`src/rtl/ahb_burst_master.sv`:
```
// AHB-Lite burst master: turns a cmd / wdata / rdata handshake into SINGLE, INCR4/8/16 and WRAP4/8/16 bursts.
// Define AHB_MASTER_WRAP_EN to accept WRAP4/8/16; without it those commands are rejected like any other illegal command.
module ahb_burst_master #(
    parameter int ADDR_W = 32,
    parameter int DATA_W = 32
) (
    input  logic              hclk,
    input  logic              hresetn,
    input  logic              cmd_valid,
    output logic              cmd_ready,
    input  logic              cmd_write,
    input  logic [ADDR_W-1:0] cmd_addr,
    input  logic [2:0]        cmd_burst,
    input  logic [DATA_W-1:0] wdata,
    input  logic              wdata_valid,
    output logic              wdata_ready,
    output logic [DATA_W-1:0] rdata,
    output logic              rdata_valid,
    output logic              done,
    output logic              cmd_err,
    output logic [ADDR_W-1:0] haddr,
    output logic [1:0]        htrans,
    output logic              hwrite,
    output logic [2:0]        hsize,
    output logic [2:0]        hburst,
    output logic [DATA_W-1:0] hwdata,
    input  logic              hready,
    input  logic [1:0]        hresp,
    input  logic [DATA_W-1:0] hrdata
);

    localparam logic [1:0] HT_IDLE   = 2'b00;
    localparam logic [1:0] HT_BUSY   = 2'b01;
    localparam logic [1:0] HT_NONSEQ = 2'b10;
    localparam logic [1:0] HT_SEQ    = 2'b11;

    typedef enum logic [2:0] {S_IDLE, S_ADDR, S_BURST, S_LAST, S_ERR} state_t;

    state_t            r_state;
    logic [ADDR_W-1:0] r_haddr;
    logic [2:0]        r_hburst;
    logic              r_hwrite;
    logic [DATA_W-1:0] r_hwdata;
    logic [4:0]        r_beats_left;
    logic              r_is_wrap;
    logic [5:0]        r_wmask;
    logic              r_dphase;
    logic              r_dlast;
    logic              r_cmd_err;

    logic [4:0]        w_cmd_len;
    logic [6:0]        w_cmd_bytes;
    logic [10:0]       w_cmd_end;
    logic              w_cmd_wrap;
    logic              w_cmd_incrn;
    logic              w_reject;
    logic [ADDR_W-1:0] w_inc;
    logic [ADDR_W-1:0] w_mask;
    logic [ADDR_W-1:0] w_next;
    logic              w_addr_active;
    logic              w_err;
    logic              w_accept;
    logic              w_dcomp;

    // Command legality: alignment, no undefined-length INCR, no 1 KB crossing for fixed INCRs.
    // NOTE: every combinational output gets a default first so no path leaves it unassigned (no latch).
    always_comb begin
        w_cmd_len = 5'd1;
        case (cmd_burst[2:1])
            2'b01:   w_cmd_len = 5'd4;
            2'b10:   w_cmd_len = 5'd8;
            2'b11:   w_cmd_len = 5'd16;
            default: w_cmd_len = 5'd1;
        endcase
        w_cmd_bytes = {w_cmd_len, 2'b00};
        w_cmd_end   = {1'b0, cmd_addr[9:0]} + {4'b0000, w_cmd_bytes};
        w_cmd_wrap  = !cmd_burst[0] && (cmd_burst != 3'b000);
        w_cmd_incrn = cmd_burst[0] && (cmd_burst[2:1] != 2'b00);
        w_reject    = (cmd_addr[1:0] != 2'b00) || (cmd_burst == 3'b001)
                   || (w_cmd_incrn && (w_cmd_end > 11'd1024));
`ifndef AHB_MASTER_WRAP_EN
        w_reject    = w_reject || w_cmd_wrap;
`endif
    end

    // WRAP bursts keep the bits above the N*4 block and only let the low bits roll over.
    assign w_inc  = r_haddr + ADDR_W'(4);
    assign w_mask = r_is_wrap ? ADDR_W'(r_wmask) : '1;
    assign w_next = (r_haddr & ~w_mask) | (w_inc & w_mask);

    // A write beat only goes on the bus once its data is available; reads always go.
    assign w_addr_active = ((r_state == S_ADDR) || (r_state == S_BURST)) && (!r_hwrite || wdata_valid);
    assign w_err         = r_dphase && (hresp != 2'b00);
    assign w_accept      = w_addr_active && hready && !w_err;
    assign w_dcomp       = r_dphase && hready && !w_err;

    always_comb begin
        htrans = HT_IDLE;
        if (w_addr_active)
            htrans = (r_state == S_ADDR) ? HT_NONSEQ : HT_SEQ;
        else if (r_state == S_BURST)
            htrans = HT_BUSY;
    end

    assign cmd_ready   = (r_state == S_IDLE) && hresetn;
    assign wdata_ready = w_accept && r_hwrite;
    assign rdata_valid = w_dcomp && !r_hwrite;
    assign rdata       = rdata_valid ? hrdata : '0;
    assign done        = w_dcomp && r_dlast;
    assign cmd_err     = r_cmd_err;
    assign haddr       = r_haddr;
    assign hwrite      = r_hwrite;
    assign hsize       = 3'b010;
    assign hburst      = r_hburst;
    assign hwdata      = r_hwdata;

    // NOTE: state is updated with non-blocking assignments so every register samples pre-edge values.
    always_ff @(posedge hclk or negedge hresetn) begin
        if (!hresetn) begin
            r_state      <= S_IDLE;
            r_haddr      <= '0;
            r_hburst     <= 3'b000;
            r_hwrite     <= 1'b0;
            r_hwdata     <= '0;
            r_beats_left <= 5'd0;
            r_is_wrap    <= 1'b0;
            r_wmask      <= 6'd0;
            r_dphase     <= 1'b0;
            r_dlast      <= 1'b0;
            r_cmd_err    <= 1'b0;
        end else begin
            r_cmd_err <= 1'b0;
            case (r_state)
                S_IDLE: begin
                    if (cmd_valid) begin
                        if (w_reject) begin
                            r_cmd_err <= 1'b1;
                        end else begin
                            r_haddr      <= cmd_addr;
                            r_hburst     <= cmd_burst;
                            r_hwrite     <= cmd_write;
                            r_beats_left <= w_cmd_len;
                            r_is_wrap    <= w_cmd_wrap;
                            r_wmask      <= w_cmd_bytes[5:0] - 6'd1;
                            r_state      <= S_ADDR;
                        end
                    end
                end
                S_ADDR, S_BURST: begin
                    if (w_err) begin
                        r_dphase  <= 1'b0;
                        r_cmd_err <= 1'b1;
                        r_state   <= S_ERR;
                    end else if (w_accept) begin
                        r_dphase     <= 1'b1;
                        r_dlast      <= (r_beats_left == 5'd1);
                        r_beats_left <= r_beats_left - 5'd1;
                        if (r_hwrite)
                            r_hwdata <= wdata;
                        if (r_beats_left == 5'd1) begin
                            r_state <= S_LAST;
                        end else begin
                            r_haddr <= w_next;
                            r_state <= S_BURST;
                        end
                    end else if (hready) begin
                        r_dphase <= 1'b0;
                    end
                end
                S_LAST: begin
                    if (w_err) begin
                        r_dphase  <= 1'b0;
                        r_cmd_err <= 1'b1;
                        r_state   <= S_ERR;
                    end else if (hready) begin
                        r_dphase <= 1'b0;
                        r_state  <= S_IDLE;
                    end
                end
                S_ERR: begin
                    if (hready)
                        r_state <= S_IDLE;
                end
                default: r_state <= S_IDLE;
            endcase
        end
    end

endmodule

```
`config.mk`:
```
export PLATFORM = asap7
export DESIGN_NAME = ahb_burst_master
export DESIGN_NICKNAME = d
export VERILOG_FILES = /design/src/rtl/ahb_burst_master.sv
export SDC_FILE = /design/constraint.sdc
export NUM_CORES = 1
export LEC_CHECK = 0
export BUFFER_PORTS_ARGS = -buffer_cell BUFx2_ASAP7_75t_R
export CORE_UTILIZATION = 29
export CORNER = TC
export CTS_CLUSTER_SIZE = 25
export DETAILED_ROUTE_END_ITERATION = 6
export PLACE_DENSITY = 0.55
export SLEW_MARGIN = 25
export SYNTH_ARGS = -nofsm -noshare
export SYNTH_HDL_FRONTEND = slang
export SYNTH_SLANG_ARGS = --single-unit
```
`constraint.sdc`:
```
# times in ps, capacitances in fF
create_clock -name hclk -period 585 [get_ports hclk]
set_input_delay 29.25 -clock hclk [delete_from_list [all_inputs] [get_ports hclk]]
set_output_delay 29.25 -clock hclk [all_outputs]
set_load 1 [all_outputs]
```
Word level (Yosys, flattened, before mapping)
Cells that the tools add are included.
Storage, ports and cells
  input port bits: 107
  register bits after elaboration: 86
  output and inout port bits: 110
Operators by class
  magnitude comparators: 1
  reductions and logical operators: 36
  add/subtract/negate cells: 4
  equal/unequal tests: 15
  bitwise operators: 6
  multiplexer cells: 34
Operators by type and width (number)
  2-to-1 mux 32 bit: 7
  bitwise AND 32 bit: 2
  case mux 32 bit (2 select lines): 1
  adder 32 x 3 -> 32 bit, second input constant: 1
  inverter 32 bit: 1
  bitwise OR 32 bit: 1
  2-to-1 mux 5 bit: 4
  2-to-1 mux 3 bit: 6
  case mux 5 bit (3 select lines): 1
  logical AND 1 bit: 13
  case mux 3 bit (4 select lines): 1
  adder 10 x 7 -> 11 bit: 1
  greater-than comparator 11 bit, second input constant: 1
  2-to-1 mux 1 bit: 10
  != test 2 bit, second input constant: 5
  case mux 5 bit (2 select lines): 1
  nonzero test 2 bit: 5
  AND reduction 3 bit: 3
  == test 3 x 1 -> 1 bit, second input constant: 2
  == test 3 x 2 -> 1 bit, second input constant: 2
  AND reduction 6 bit: 1
  subtractor 6 x 1 -> 6 bit, second input constant: 1
  == test 5 x 1 -> 1 bit, second input constant: 1
  logical OR 1 bit: 5
  other kinds (15): 20

Depth between registers and ports, before layout
Gate-level depths: netlist of the first run.
  depth in word-level cells: 10
  mapped depth: 10

Least setup slack after synthesis of the first run
No wires, ideal clock.
  path kind: reg2reg
  start point: register r_haddr[13] (netlist: haddr[13])
  end point: register r_haddr[29] (netlist: haddr[29])
  setup time: 28.5 ps
  cell stages (with the launch flop): 8
  path buffers: 1
  setup slack: 220.8 ps
  data required time: 556.5 ps
  period minus slack after synthesis: 364.2 ps
  arrival time: 335.6 ps
  path through: DFFASRHQNx1 -> BUFx6f -> OR4x1 -> OR5x1 -> OR5x1 -> OA21x2 -> OR3x1 -> AOI22x1
Between the ends
  longest elaborated chain between the ends: 7
Ends and longest elaborated chain
  from (decl): RTL line 40  | logic [ADDR_W-1:0] r_haddr;
  from (signal assigned): RTL line 139  | r_haddr <= cmd_addr;
  from (signal assigned): RTL line 163  | r_haddr <= w_next;
  adder 32 x 3 -> 32 bit: RTL line 87  | assign w_inc = r_haddr + ADDR_W'(4);
  bitwise AND 32 bit: RTL line 89  | assign w_next = (r_haddr & ~w_mask) | (w_inc & w_mask);
  bitwise OR 32 bit: RTL line 89
  2-to-1 mux 32 bit: RTL line 160  | if (r_beats_left == 5'd1) begin
  2-to-1 mux 32 bit: RTL line 154  | end else if (w_accept) begin
  2-to-1 mux 32 bit: RTL line 150  | if (w_err) begin
  case mux 32 bit (2 select lines): RTL line 133  | case (r_state)
Every way passes these cells. The select of a mux whose other input is x is not followed.
A chain may end at the register's enable or synchronous reset.

Final worst setup path of the first run
  start point: register r_state[0]
  end point: output port wdata_ready
Between the ends
  longest elaborated chain between the ends: 6
  elaborated cells on any way between the ends: 7
  classes of those cells: eq/ne: 2; reduce/logical: 5
Ends and longest elaborated chain
  from (decl): RTL line 39  | state_t r_state;
  from (signal assigned): RTL line 120  | r_state <= S_IDLE;
  from (signal assigned): RTL line 145  | r_state <= S_ADDR;
  from (signal assigned): RTL line 153  | r_state <= S_ERR;
  == test 3 x 1 -> 1 bit or == test 3 x 2 -> 1 bit (tied branches): RTL line 92  | assign w_addr_active = ((r_state == S_ADDR) || (r_state == S_BURST)) && (!r_hwrite || wdata_valid);
  logical OR 1 bit (*): RTL line 92
  logical AND 1 bit (*): RTL line 92
  logical AND 1 bit (*) (2 in a row): RTL line 94  | assign w_accept = w_addr_active && hready && !w_err;
  logical AND 1 bit (*): RTL line 106  | assign wdata_ready = w_accept && r_hwrite;
  to (decl): RTL line 16  | output logic wdata_ready,
Every way passes the cells marked *; elsewhere a longest branch is shown, timed or not.

==> out/results.ini, run 1 <==
[sta]
rsz0062_at_grt = false
drv_slew = 0
whs_ps = 3.47
maxSlewHeadroom_pct = 38.2
finClkSkew_ps = 5.06
finalHoldViolations = 0
fmax_ghz = 2.25
worst_slew_pin_slew_ps = 198
setup_violations = 0
fin_crit_ps = 445
min_period_over_period_pct = 76.0
setup_tns_ps = 0

[layout]
final_cell_area_um2 = 105
final_common_cell = BUFx2
syn2layout_area_growth_pct = 39.8
diodes = 0
nNetsFinal = 1067
drive_gt1_share_pct = 45.3
seqCellArea_um2 = 31.1
multiInputGateArea_um2 = 36.6
fillers = 1395
final_cell_mix = BUFx2, INVx1, TIEHIx1

[critical_path]
cpMaxStageDelayCell = DFFASRHQNx1
crit_path_max_fanout = 24
crit_family = flip-flops
rr_worst_depth = 5
worstSetupEndpointType = output port
regToRegSetupSlack_ps = 156
cp.depth = 5
crit_path_max_incr_delay_ps = 94
cp-endpoint = wdata_ready
arrival_ps = 415
cp.buffers_inverters = 2
crit_start = r_state[0]$_DFFE_PN0P_
start_kind = flop
critPathRequiredTime_ps = 556
r2r_start = r_state[0]$_DFFE_PN0P_
crit_type = flop to output port
crit_chain = XOR2x2 -> OA211x2 -> AND3x1 -> BUFx6f -> BUFx2
timing.rr.end = haddr[3]$_DFFE_PN0P_

[die]
std_cell_rows = 59
start_util_pct = 29.4
core_area_um2 = 255
die-area_um2 = 327
ios = 217
chipWidth_um = 18.1
die_h_um = 18.1

[grt]
grtUsageTotal_pct = 7.78
grt_pass1_wl_mm = 3.28
overflow = 0
grt_start_max_net_pins = 61
grt_pass1_vias = 6389

[power_and_ir_drop]
finalPower_uw = 1170
p_int_uw = 672
swShare_pct = 42.6
pwr-share-comb_pct = 58.8
power_switching_uw = 499
ir_drop_mv = 3.72
power.share.clock_pct = 9.4
p_per_area_nw_per_um2 = 11100
pwr-share-seq_pct = 31.8
p_leak_uw = 0.0764

[synthesis]
ys_seq_area_share_pct = 41.4
ys_types = 32
synth_seq_cells = 82
netlist_area_um2 = 75.1
syn_inst = 585
syn_area_per_cell_um2 = 0.128
synth_warnings = 1

[clocking]
cts_buffers = 9
clk_path_buf_depth = 2
htreeDepth = 3
cts-root-buf = BUFx4
cts_resized = 0
clk_latency_ps = 67
cts_tree = built
clk_pin_slew_ps = 29
cts.sinks = 82

[routing]
postRouteAntennaNets = 0
drtIter0Drc = 142
viasPerCell = 6.26
dr.pass1.iters = 4
drcViolationCount = 0
dr_total_vias = 6783
wl_mm = 2.14
post_drt_wl_per_cell_um = 1.98

[outcome]
status = finished clean

[placed_design]
numPortBuffers = 213
dpl-instance-area_um2 = 95.4
gp_congestion = 0.537
hpwl_mm = 1.59

[flow_run]
drv_cap = 0

[min_path]
min_path_type = input port to flop

[layout make-up]
type	count	share of cell area, %
sequential	82	29.6
timing repair buffer	325	23.1
clock inverter	5	0.736
inverter	91	3.79
clock buffer	11	1.14
tie	85	3.54
multi-input combinational	366	34.8
tap	118	3.28
[worst min-delay path by stage]
stage / end / cells past startpoint / slack [ps] / from
5_1_grt: haddr[6]$_DFFE_PN0P_ / 4 / 0.2 / cmd_addr[6]
3_5_place_dp: hwdata[30]$_DFFE_PN0P_ / 1 / 38 / hresetn
2_1_floorplan: cmd_err$_DFF_PN0_ / 0 / 8 / hresetn
3_3_place_gp: hwdata[30]$_DFFE_PN0P_ / 1 / 38 / hresetn
6_report: haddr[6]$_DFFE_PN0P_ / 4 / 3 / cmd_addr[6]
4_1_cts: haddr[24]$_DFFE_PN0P_ / 3 / 0.4 / cmd_addr[24]
[timing repair]
action / 4_1_cts / 5_1_grt
hold buffers: 96 / 5
hold endpoints to repair: 78 / 5
endpoints found under the setup margin: 0 / 0
setup buffers: 0 / 0
[registers in the layout (all words and copies together), names as in the netlist]
register	cells
cmd_err	1
hwrite	1
r_dlast	1
r_is_wrap	1
haddr	32
hburst	3
r_dphase	1
hwdata	32
r_wmask	2
r_state	3
r_beats_left	5
[power by group through the flow]
stage                     sequential, uW  clock [uW]  combinational (uW)
final                                373         110                 689
after global routing                 379         117                 728
after CTS                            372         112                 681
after detailed placement             378           0                 668
after global placement               377           0                 664
after floorplan                      351           0                 546
[through the flow]
stage | utilization (%) | instances | setup WS [ps]
after global placement | 37.2 | 962 | 164
final | 41.1 | 1083 | 140
after global routing | 41.1 | 1083 | 126
after CTS | 40.9 | 1076 | 140
after floorplan | - | 668 | 221
after detailed placement | 37.4 | 964 | 162
[cell families (layout without fill, tap and decap cells)]
| kind of cell | after synthesis | in the layout | share of synthesized area [%] |
|---|---|---|---|
| buffers and inverters | 135 | 432 | 9.80 |
| DFF | 82 | 82 | 41.4 |
| AOI/OAI and AO/OA | 170 | 170 | 24.5 |
| and+or+nand+nor | 193 | 193 | 23.6 |
| xor gates and xnor gates | 3 | 3 | 0.640 |
| other | 2 | 85 | 0.116 |
[worst register-to-register path, stage delays in order, from the launching register on]
cell         delay, ps
DFFASRHQNx1         94
XOR2x2              59
AND2x2              71
NAND2x1             57
NAND2x1             82
AO32x1              47
[synth_stat cells (all sizes together)]
master	count	area share [%]
AOI21	6	0.93
BUF	44	4.5
AO21	62	7.2
AOI211	3	0.70
INV	91	5.3
AOI22	11	2.1
OAI22	8	1.6
DFFASRHQN	82	41
AO22	2	0.35
NAND3	2	0.43
XNOR2	1	0.21
NOR2	45	5.2
OR2	5	0.58
OA21	33	4.5
AND4	5	0.68
NAND2	13	1.5
XOR2	2	0.43
OA22	3	0.58
OA211	5	0.78
AND2	47	5.5
AO221	1	0.19
AND3	16	1.9
AO32	7	1.1
OAI21	29	4.5
OR3	30	3.5
OR4	19	2.6
OR5	10	1.6
AND5	1	0.16
TIELO	1	0.058
TIEHI	1	0.058
[per-layer routing]
layer / global-route usage, % / vias to the layer above / wire [um]
M7: 0 / - / 0
M6: 0 / 0 / 0
M5: 2.58 / 0 / 133
M4: 2.47 / 148 / 212
M3: 14.6 / 424 / 950
M2: 18.7 / 3578 / 846
M1: - / 2633 / -
Power figures use the tool's default switching activity.
==> inputs of run 2 (changes only) <==
--- a/config.mk
+++ b/config.mk
@@ -5,12 +5,13 @@
 export SDC_FILE = /design/constraint.sdc
 export NUM_CORES = 1
 export LEC_CHECK = 0
+export ABC_AREA = 1
 export BUFFER_PORTS_ARGS = -buffer_cell BUFx2_ASAP7_75t_R
 export CORE_UTILIZATION = 29
 export CORNER = TC
 export CTS_CLUSTER_SIZE = 25
 export DETAILED_ROUTE_END_ITERATION = 6
-export PLACE_DENSITY = 0.55
+export PLACE_DENSITY = 0.54
 export SLEW_MARGIN = 25
 export SYNTH_ARGS = -nofsm -noshare
 export SYNTH_HDL_FRONTEND = slang
==> constraint.sdc (replaced) <==
# times in ps, capacitances in fF
create_clock -name hclk -period 450 [get_ports hclk]
set_input_delay 22.5 -clock hclk [delete_from_list [all_inputs] [get_ports hclk]]
set_output_delay 22.5 -clock hclk [all_outputs]
set_load 1 [all_outputs]
==> run 2 against run 1 <==
Compared with the run above: clock-buffer cell count shrank 2; total power grew 23%; critical path type unchanged; final cell count grew 7.2%; global-route usage shrank 0.72 points; hold slack lost 1.2 ps; synthesized area grew 7.8%; register-to-register slack lost 80 ps; clock power grew 26%; synthesized cell count grew 10%.
==> out/results.ini, run 2 <==
[min_path]
whs_path_depth = 4  ; unchanged
min_path_type = input port to flop
hp-start = cmd_addr[3]

[outcome]
status = finished clean

[critical_path]
regToRegSetupSlack_ps = 76  ; -80 ps
worstSetupEndpointType = output port
arrival_ps = 371  ; -44 ps
cp-endpoint = wdata_ready
crit_start = r_state[0]$_DFFE_PN0P_
rr_worst_depth = 10  ; +5
critPathRequiredTime_ps = 428  ; -128 ps
crit_path_max_fanout = 15  ; -38%
crit_type = flop to output port
r2r_start = r_state[0]$_DFFE_PN0P_
timing.rr.end = haddr[19]$_DFFE_PN0P_
start_kind = flop

[clocking]
clk_path_buf_depth = 2  ; unchanged
cts-root-buf = BUFx4
holdBufCountCts = 93  ; -3.1%
htreeDepth = 3  ; unchanged
cts.sinks = 82  ; unchanged
cts_buffers = 9  ; unchanged
clk_latency_ps = 67  ; about the same
clk_pin_slew_ps = 30  ; about the same
cts_resized = 0  ; unchanged
cts_tree = built
cts_setup_buffers = 0  ; unchanged

[synthesis]
synth_seq_cells = 82  ; unchanged
synth_top_cell_by_area = DFFASRHQNx1
yosysMostFrequentCell = INVx1
ys_types = 30  ; -6.3%
syn_area_per_cell_um2 = 0.125  ; -2.3%
synth_warnings = 1  ; unchanged
syn_inst = 646  ; +10%
synth_top_area_share_pct = 38.4  ; -3.0 points
synth_commonest_cells = INVx1, NOR2x1, DFFASRHQNx1
ys_seq_area_share_pct = 38.4  ; -3.0 points
netlist_area_um2 = 81.0  ; +7.8%
synthArstFlopShare_pct = 100  ; unchanged
synth.top_cells.by_area = DFFASRHQNx1, NOR2x1, AND2x2
synthFlopType = DFFASRHQNx1

[sta]
worst_slew_pin_slew_ps = 191  ; -7.10 ps
drv_slew = 0  ; unchanged
finClkSkew_ps = 5.30  ; +0.240 ps
setup_violations = 0  ; unchanged
finalHoldViolations = 0  ; unchanged
maxSlewHeadroom_pct = 40.4  ; +2.2 points
fin_crit_ps = 394
rsz0062_at_grt = false
setup_tns_ps = 0  ; unchanged
min_period_over_period_pct = 87.6
fmax_ghz = 2.54

[die]
die_h_um = 18.7  ; +3.4%
core_area_um2 = 275  ; +7.6%
chipWidth_um = 18.7  ; +3.4%
start_util_pct = 29.5  ; +0.074 points
ios = 217  ; unchanged
die-area_um2 = 350  ; +7.0%
std_cell_rows = 61  ; +3.4%

[power_and_ir_drop]
ir_drop_mv = 5.17  ; +39%
finalPower_uw = 1440  ; +23%
p_leak_uw = 0.0797  ; +4.4%
p_per_area_nw_per_um2 = 12800  ; +15%

[grt]
m4_usage_pct = 2.63  ; +0.16 points
grt.busiest_layer = M2
m3_usage_pct = 13.7  ; -0.87 points
grt_pass1_wl_mm = 3.14  ; -4.1%
grtUsageTotal_pct = 7.06  ; -0.72 points
overflow = 0  ; unchanged
grt_start_max_net_pins = 53  ; -13%
gr-usage-m2_pct = 15.2  ; -3.5 points
grt_pass1_vias = 6653  ; +4.1%

[layout]
diodes = 0  ; unchanged
fin_util_pct = 40.8  ; -0.37 points
final_common_cell = BUFx2
syn2layout_area_growth_pct = 38.2
drive_gt1_share_pct = 43.0  ; -2.3 points
nNetsFinal = 1141  ; +6.9%
final_cell_mix = BUFx2, INVx1, NOR2x1

[routing]
drcViolationCount = 0  ; unchanged
drtIter0Drc = 130  ; -8.5%
viasPerCell = 5.78  ; -7.7%
dr.pass1.iters = 4  ; unchanged
dr_total_vias = 6713  ; -1.0%
post_drt_wl_per_cell_um = 1.75  ; -11%
wl_mm = 2.04  ; -5.0%
postRouteAntennaNets = 0  ; unchanged

[flow_run]
drv_cap = 0  ; unchanged

[placed_design]
numPortBuffers = 213  ; unchanged
hpwl_mm = 1.55  ; -2.5%
gp_congestion = 0.532  ; -0.89%

==> run 2: cell count changes in the layout (fill, tap and decap cells not counted), moves of 9 or more <==
| cell | before | now |
|---|---|---|
| OR5x1 | 10 | 0 |
| AOI22x1 | 11 | 2 |
| NOR2x1 | 45 | 87 |
| OAI21x1 | 29 | 38 |
| OA21x2 | 33 | 11 |
| AOI21x1 | 6 | 17 |
| XOR2x2 | 2 | 23 |
| NAND2x1 | 13 | 63 |
| OR4x1 | 19 | 0 |
| OR3x1 | 30 | 3 |
| INVx1 | 91 | 105 |
| AND2x2 | 47 | 66 |
| NAND3x1 | 2 | 15 |
==> run 2: final cells by class <==
class                           count  area (um^2)
Fill cell                        1503          163
Multi-Input combinational cell    427         43.0
Clock buffer                        9        0.919
Tap cell                          122         3.56
Clock inverter                      7         1.18
Sequential cell                    82         31.1
Inverter                          106         4.65
Timing Repair Buffer              323         23.9
Tie cell                           85         3.72
==> run 2: per-layer routing <==
metal | vias to the layer above | share of wire (%) | wire [um]
M6 | 0 | 0 | 0
M1 | 2691 | - | -
M3 | 352 | 45 | 917
M7 | - | 0 | 0
M5 | 0 | 7.4 | 150
M4 | 138 | 8.5 | 174
M2 | 3532 | 39 | 792
==> run 2: power by group <==
part           internal (uW)  switching [uW]
clock network           46.9            92.0
logic                    403             447
registers                349            97.4
total                    798             637
==> run 2: how the worst min path moves through the flow <==
stage	endpoint	slack, ps
after floorplan	cmd_err$_DFF_PN0_	1
after global placement	hwdata[17]$_DFFE_PN0P_	40
after detailed placement	hwdata[22]$_DFFE_PN0P_	41
after CTS	haddr[3]$_DFFE_PN0P_	0.08
after global routing	hwdata[21]$_DFFE_PN0P_	0.06
final	haddr[3]$_DFFE_PN0P_	2
==> run 2: critical path, cell delays in order (launching register included) <==
cell and delay (ps):
DFFASRHQNx1 85, NAND2x2 32, NAND2x2 19, NOR2x2 25, OA21x2 32, NAND2x2 17, NOR2x1 23, BUFx3 39
BUFx2 28
==> run 2: kinds of logic (layout without fill, tap and decap cells) <==
family / Yosys count / in the layout / share of synthesized area, %
and+or+nand+nor: 266 / 266 / 30.9
AOI/OAI and AO/OA: 137 / 137 / 17.4
DFF: 82 / 82 / 38.4
buffers and inverters: 135 / 445 / 8.51
other: 2 / 85 / 0.108
xor gates and xnor gates: 24 / 24 / 4.75
==> run 2: per-stage QoR <==
stage,hold WS (ps),instances,instance area (um^2),worst slack [ps]
after floorplan,1.34,729,84.7,121
after global placement,40.1,1044,103,80.2
after detailed placement,40.7,1044,103,76.1
after CTS,0.0810,1153,111,49.8
after global routing,0.0612,1161,112,36.2
final,2.26,1161,112,56.0
==> inputs of run 3 (changes only) <==
--- a/config.mk
+++ b/config.mk
@@ -6,12 +6,12 @@
 export NUM_CORES = 1
 export LEC_CHECK = 0
 export ABC_AREA = 1
-export BUFFER_PORTS_ARGS = -buffer_cell BUFx2_ASAP7_75t_R
 export CORE_UTILIZATION = 29
 export CORNER = TC
 export CTS_CLUSTER_SIZE = 25
 export DETAILED_ROUTE_END_ITERATION = 6
-export PLACE_DENSITY = 0.54
+export DONT_BUFFER_PORTS = 1
+export PLACE_DENSITY = 0.47
 export SLEW_MARGIN = 25
 export SYNTH_ARGS = -nofsm -noshare
 export SYNTH_HDL_FRONTEND = slang
==> run 3 against run 2 <==
Compared with the run above: cell area down 8.1%; register-to-register slack lost 16 ps; combinational power up 0.9%; highest routed layer unchanged; via count down 5.6%; critical path depth rose by 3; worst setup slack improved by 3.8 ps; largest power group unchanged; flip-flop and latch count did not move; total power grew 0.64%; sequential power is essentially flat; first-iteration DRC count fell by 47%; largest cell class unchanged; die area did not move.
==> out/results.ini, run 3 (synthesis gave the netlist of run 2 again) <==
[sta]
worst_slew_pin_slew_ps = 223  ; +32.6 ps
setup_tns_ps = 0  ; unchanged
fmax_ghz = 2.56  ; +0.97%
fin_crit_ps = 390  ; -3.77 ps
min_period_over_period_pct = 86.7  ; -0.84 points
setup_violations = 0  ; unchanged
drv_slew = 0  ; unchanged
finalHoldViolations = 0  ; unchanged
whs_ps = 3.44  ; +1.18 ps
rsz0062_at_grt = false
maxSlewHeadroom_pct = 30.2  ; -10 points
finClkSkew_ps = 6.07  ; +0.772 ps

[power_and_ir_drop]
ir_drop_mv = 5.33  ; +3.0%
p_leak_uw = 0.0699  ; -12%
p_per_area_nw_per_um2 = 14000  ; +9.6%

[grt]
grt_pass1_vias = 6186  ; -7.0%
overflow = 0  ; unchanged
grt_start_max_net_pins = 83  ; +57%
grt_pass1_wl_mm = 3.16  ; +0.64%
grtUsageTotal_pct = 7.22  ; +0.16 points

[clocking]
clk_latency_ps = 68  ; about the same
clk_path_buf_depth = 2  ; unchanged
htreeDepth = 3  ; unchanged
cts_buffers = 9  ; unchanged
cts.sinks = 82  ; unchanged
clk_pin_slew_ps = 32  ; +2 ps
cts-root-buf = BUFx4
cts_tree = built

[die]
die_h_um = 18.7  ; unchanged
std_cell_rows = 61  ; unchanged
die-area_um2 = 350  ; unchanged
ios = 217  ; unchanged
core_area_um2 = 275  ; unchanged
start_util_pct = 29.5  ; unchanged
chipWidth_um = 18.7  ; unchanged

[critical_path]
crit_path_max_fanout = 9  ; -6
worstSetupEndpointType = flop
start_kind = flop
crit_type = flop to flop
regToRegSetupSlack_ps = 60  ; -16 ps
arrival_ps = 441  ; +69 ps
critPathRequiredTime_ps = 501  ; +73 ps

[routing]
drtIter0Drc = 69  ; -47%
viasPerCell = 6.14  ; +6.3%
dr.pass1.iters = 4  ; unchanged
m3_length_um = 988  ; +7.7%
drcViolationCount = 0  ; unchanged
wl_m4_um = 206  ; +18%
post_drt_wl_per_cell_um = 2.05  ; +17%
postRouteAntennaNets = 0  ; unchanged
top_layer_used = M5
wl_m2_um = 773  ; -2.4%
dr_total_vias = 6335  ; -5.6%
wl_mm = 2.12  ; +3.9%

[layout]
final_common_cell = BUFx2
nNetsFinal = 1011  ; -11%
drive_gt1_share_pct = 34.9  ; -8.1 points
diodes = 0  ; unchanged
syn2layout_area_growth_pct = 27.0
fin_util_pct = 37.4  ; -3.3 points
final_cell_mix = BUFx2, INVx1, NOR2x1

[placed_design]
hpwl_mm = 1.54  ; -0.27%
numPortBuffers = 0  ; -100%
gp_congestion = 0.554  ; +4.1%

[outcome]
status = finished clean

[min_path]
min_path_type = input port to flop

[flow_run]
drv_cap = 0  ; unchanged

[run 3: final cells by class]
class,count,area (um^2)
inverters,106,4.65
tie cells,85,3.72
clock inverters,7,1.17
repair buffers,193,14.8
clock buffers,9,0.919
flip-flops and latches,82,31.1
fillers,1451,172
well taps,122,3.56
multi-input cells,427,43.0
[run 3: metrics by stage]
stage / setup WS (ps) / area (um^2) / instances / power (uW)
2_1_floorplan: 121 / 84.7 / 729 / 1100
6_report: 59.8 / 103 / 1031 / 1440
4_1_cts: 16.8 / 102 / 1016 / 1440
3_5_place_dp: 34.9 / 87.0 / 830 / 1190
3_3_place_gp: 44.5 / 87.0 / 830 / 1180
5_1_grt: 44.2 / 103 / 1031 / 1510
[run 3: power by group]
group | leakage (uW) | internal [uW] | switching, uW
logic | 0.0541 | 402 | 456
registers | 0.0138 | 349 | 99.1
clock network | 0.00201 | 46.6 | 91.9
total | 0.0699 | 797 | 647
[run 3: path summary, 6_finish.rpt]
path	startpoint	endpoint	cells past startpoint
worst max-delay path	r_state[0]$_DFFE_PN0P_	haddr[22]$_DFFE_PN0P_	11
worst min-delay path	cmd_addr[1]	r_beats_left[1]$_DFFE_PN0P_	5
worst max register to register	r_state[0]$_DFFE_PN0P_	haddr[22]$_DFFE_PN0P_	11
worst min register to register	r_wmask[5]$_DFFE_PN0P_	r_wmask[5]$_DFFE_PN0P_	1
max in group asynchronous	hresetn	haddr[20]$_DFFE_PN0P_	5
min in group asynchronous	hresetn	hwdata[31]$_DFFE_PN0P_	5
[run 3: worst max-delay path, stage by stage (launching register included)]
cell and delay (ps):
DFFASRHQNx1 84, NAND2x2 24, NAND2x2 23, NOR2x2 20
OA21x2 28, NAND2x2 23, OAI21x1 44, NAND2x2 46
BUFx6f 32, NAND2x1 12, OAI21x1 9, BUFx2 19
[run 3: timing repair]
action | 4_1_cts | 5_1_grt
hold buffers | 170 | 10
hold endpoints to repair | 160 | 10
setup buffers | 0 | 5
setup endpoints to repair | 0 | 1
[run 3: per-layer routing]
layer	GRT usage [%]	vias up
M7	0	-
M6	0	0
M5	3.18	0
M4	3.21	163
M3	14.1	357
M2	15.1	3384
M1	-	2431
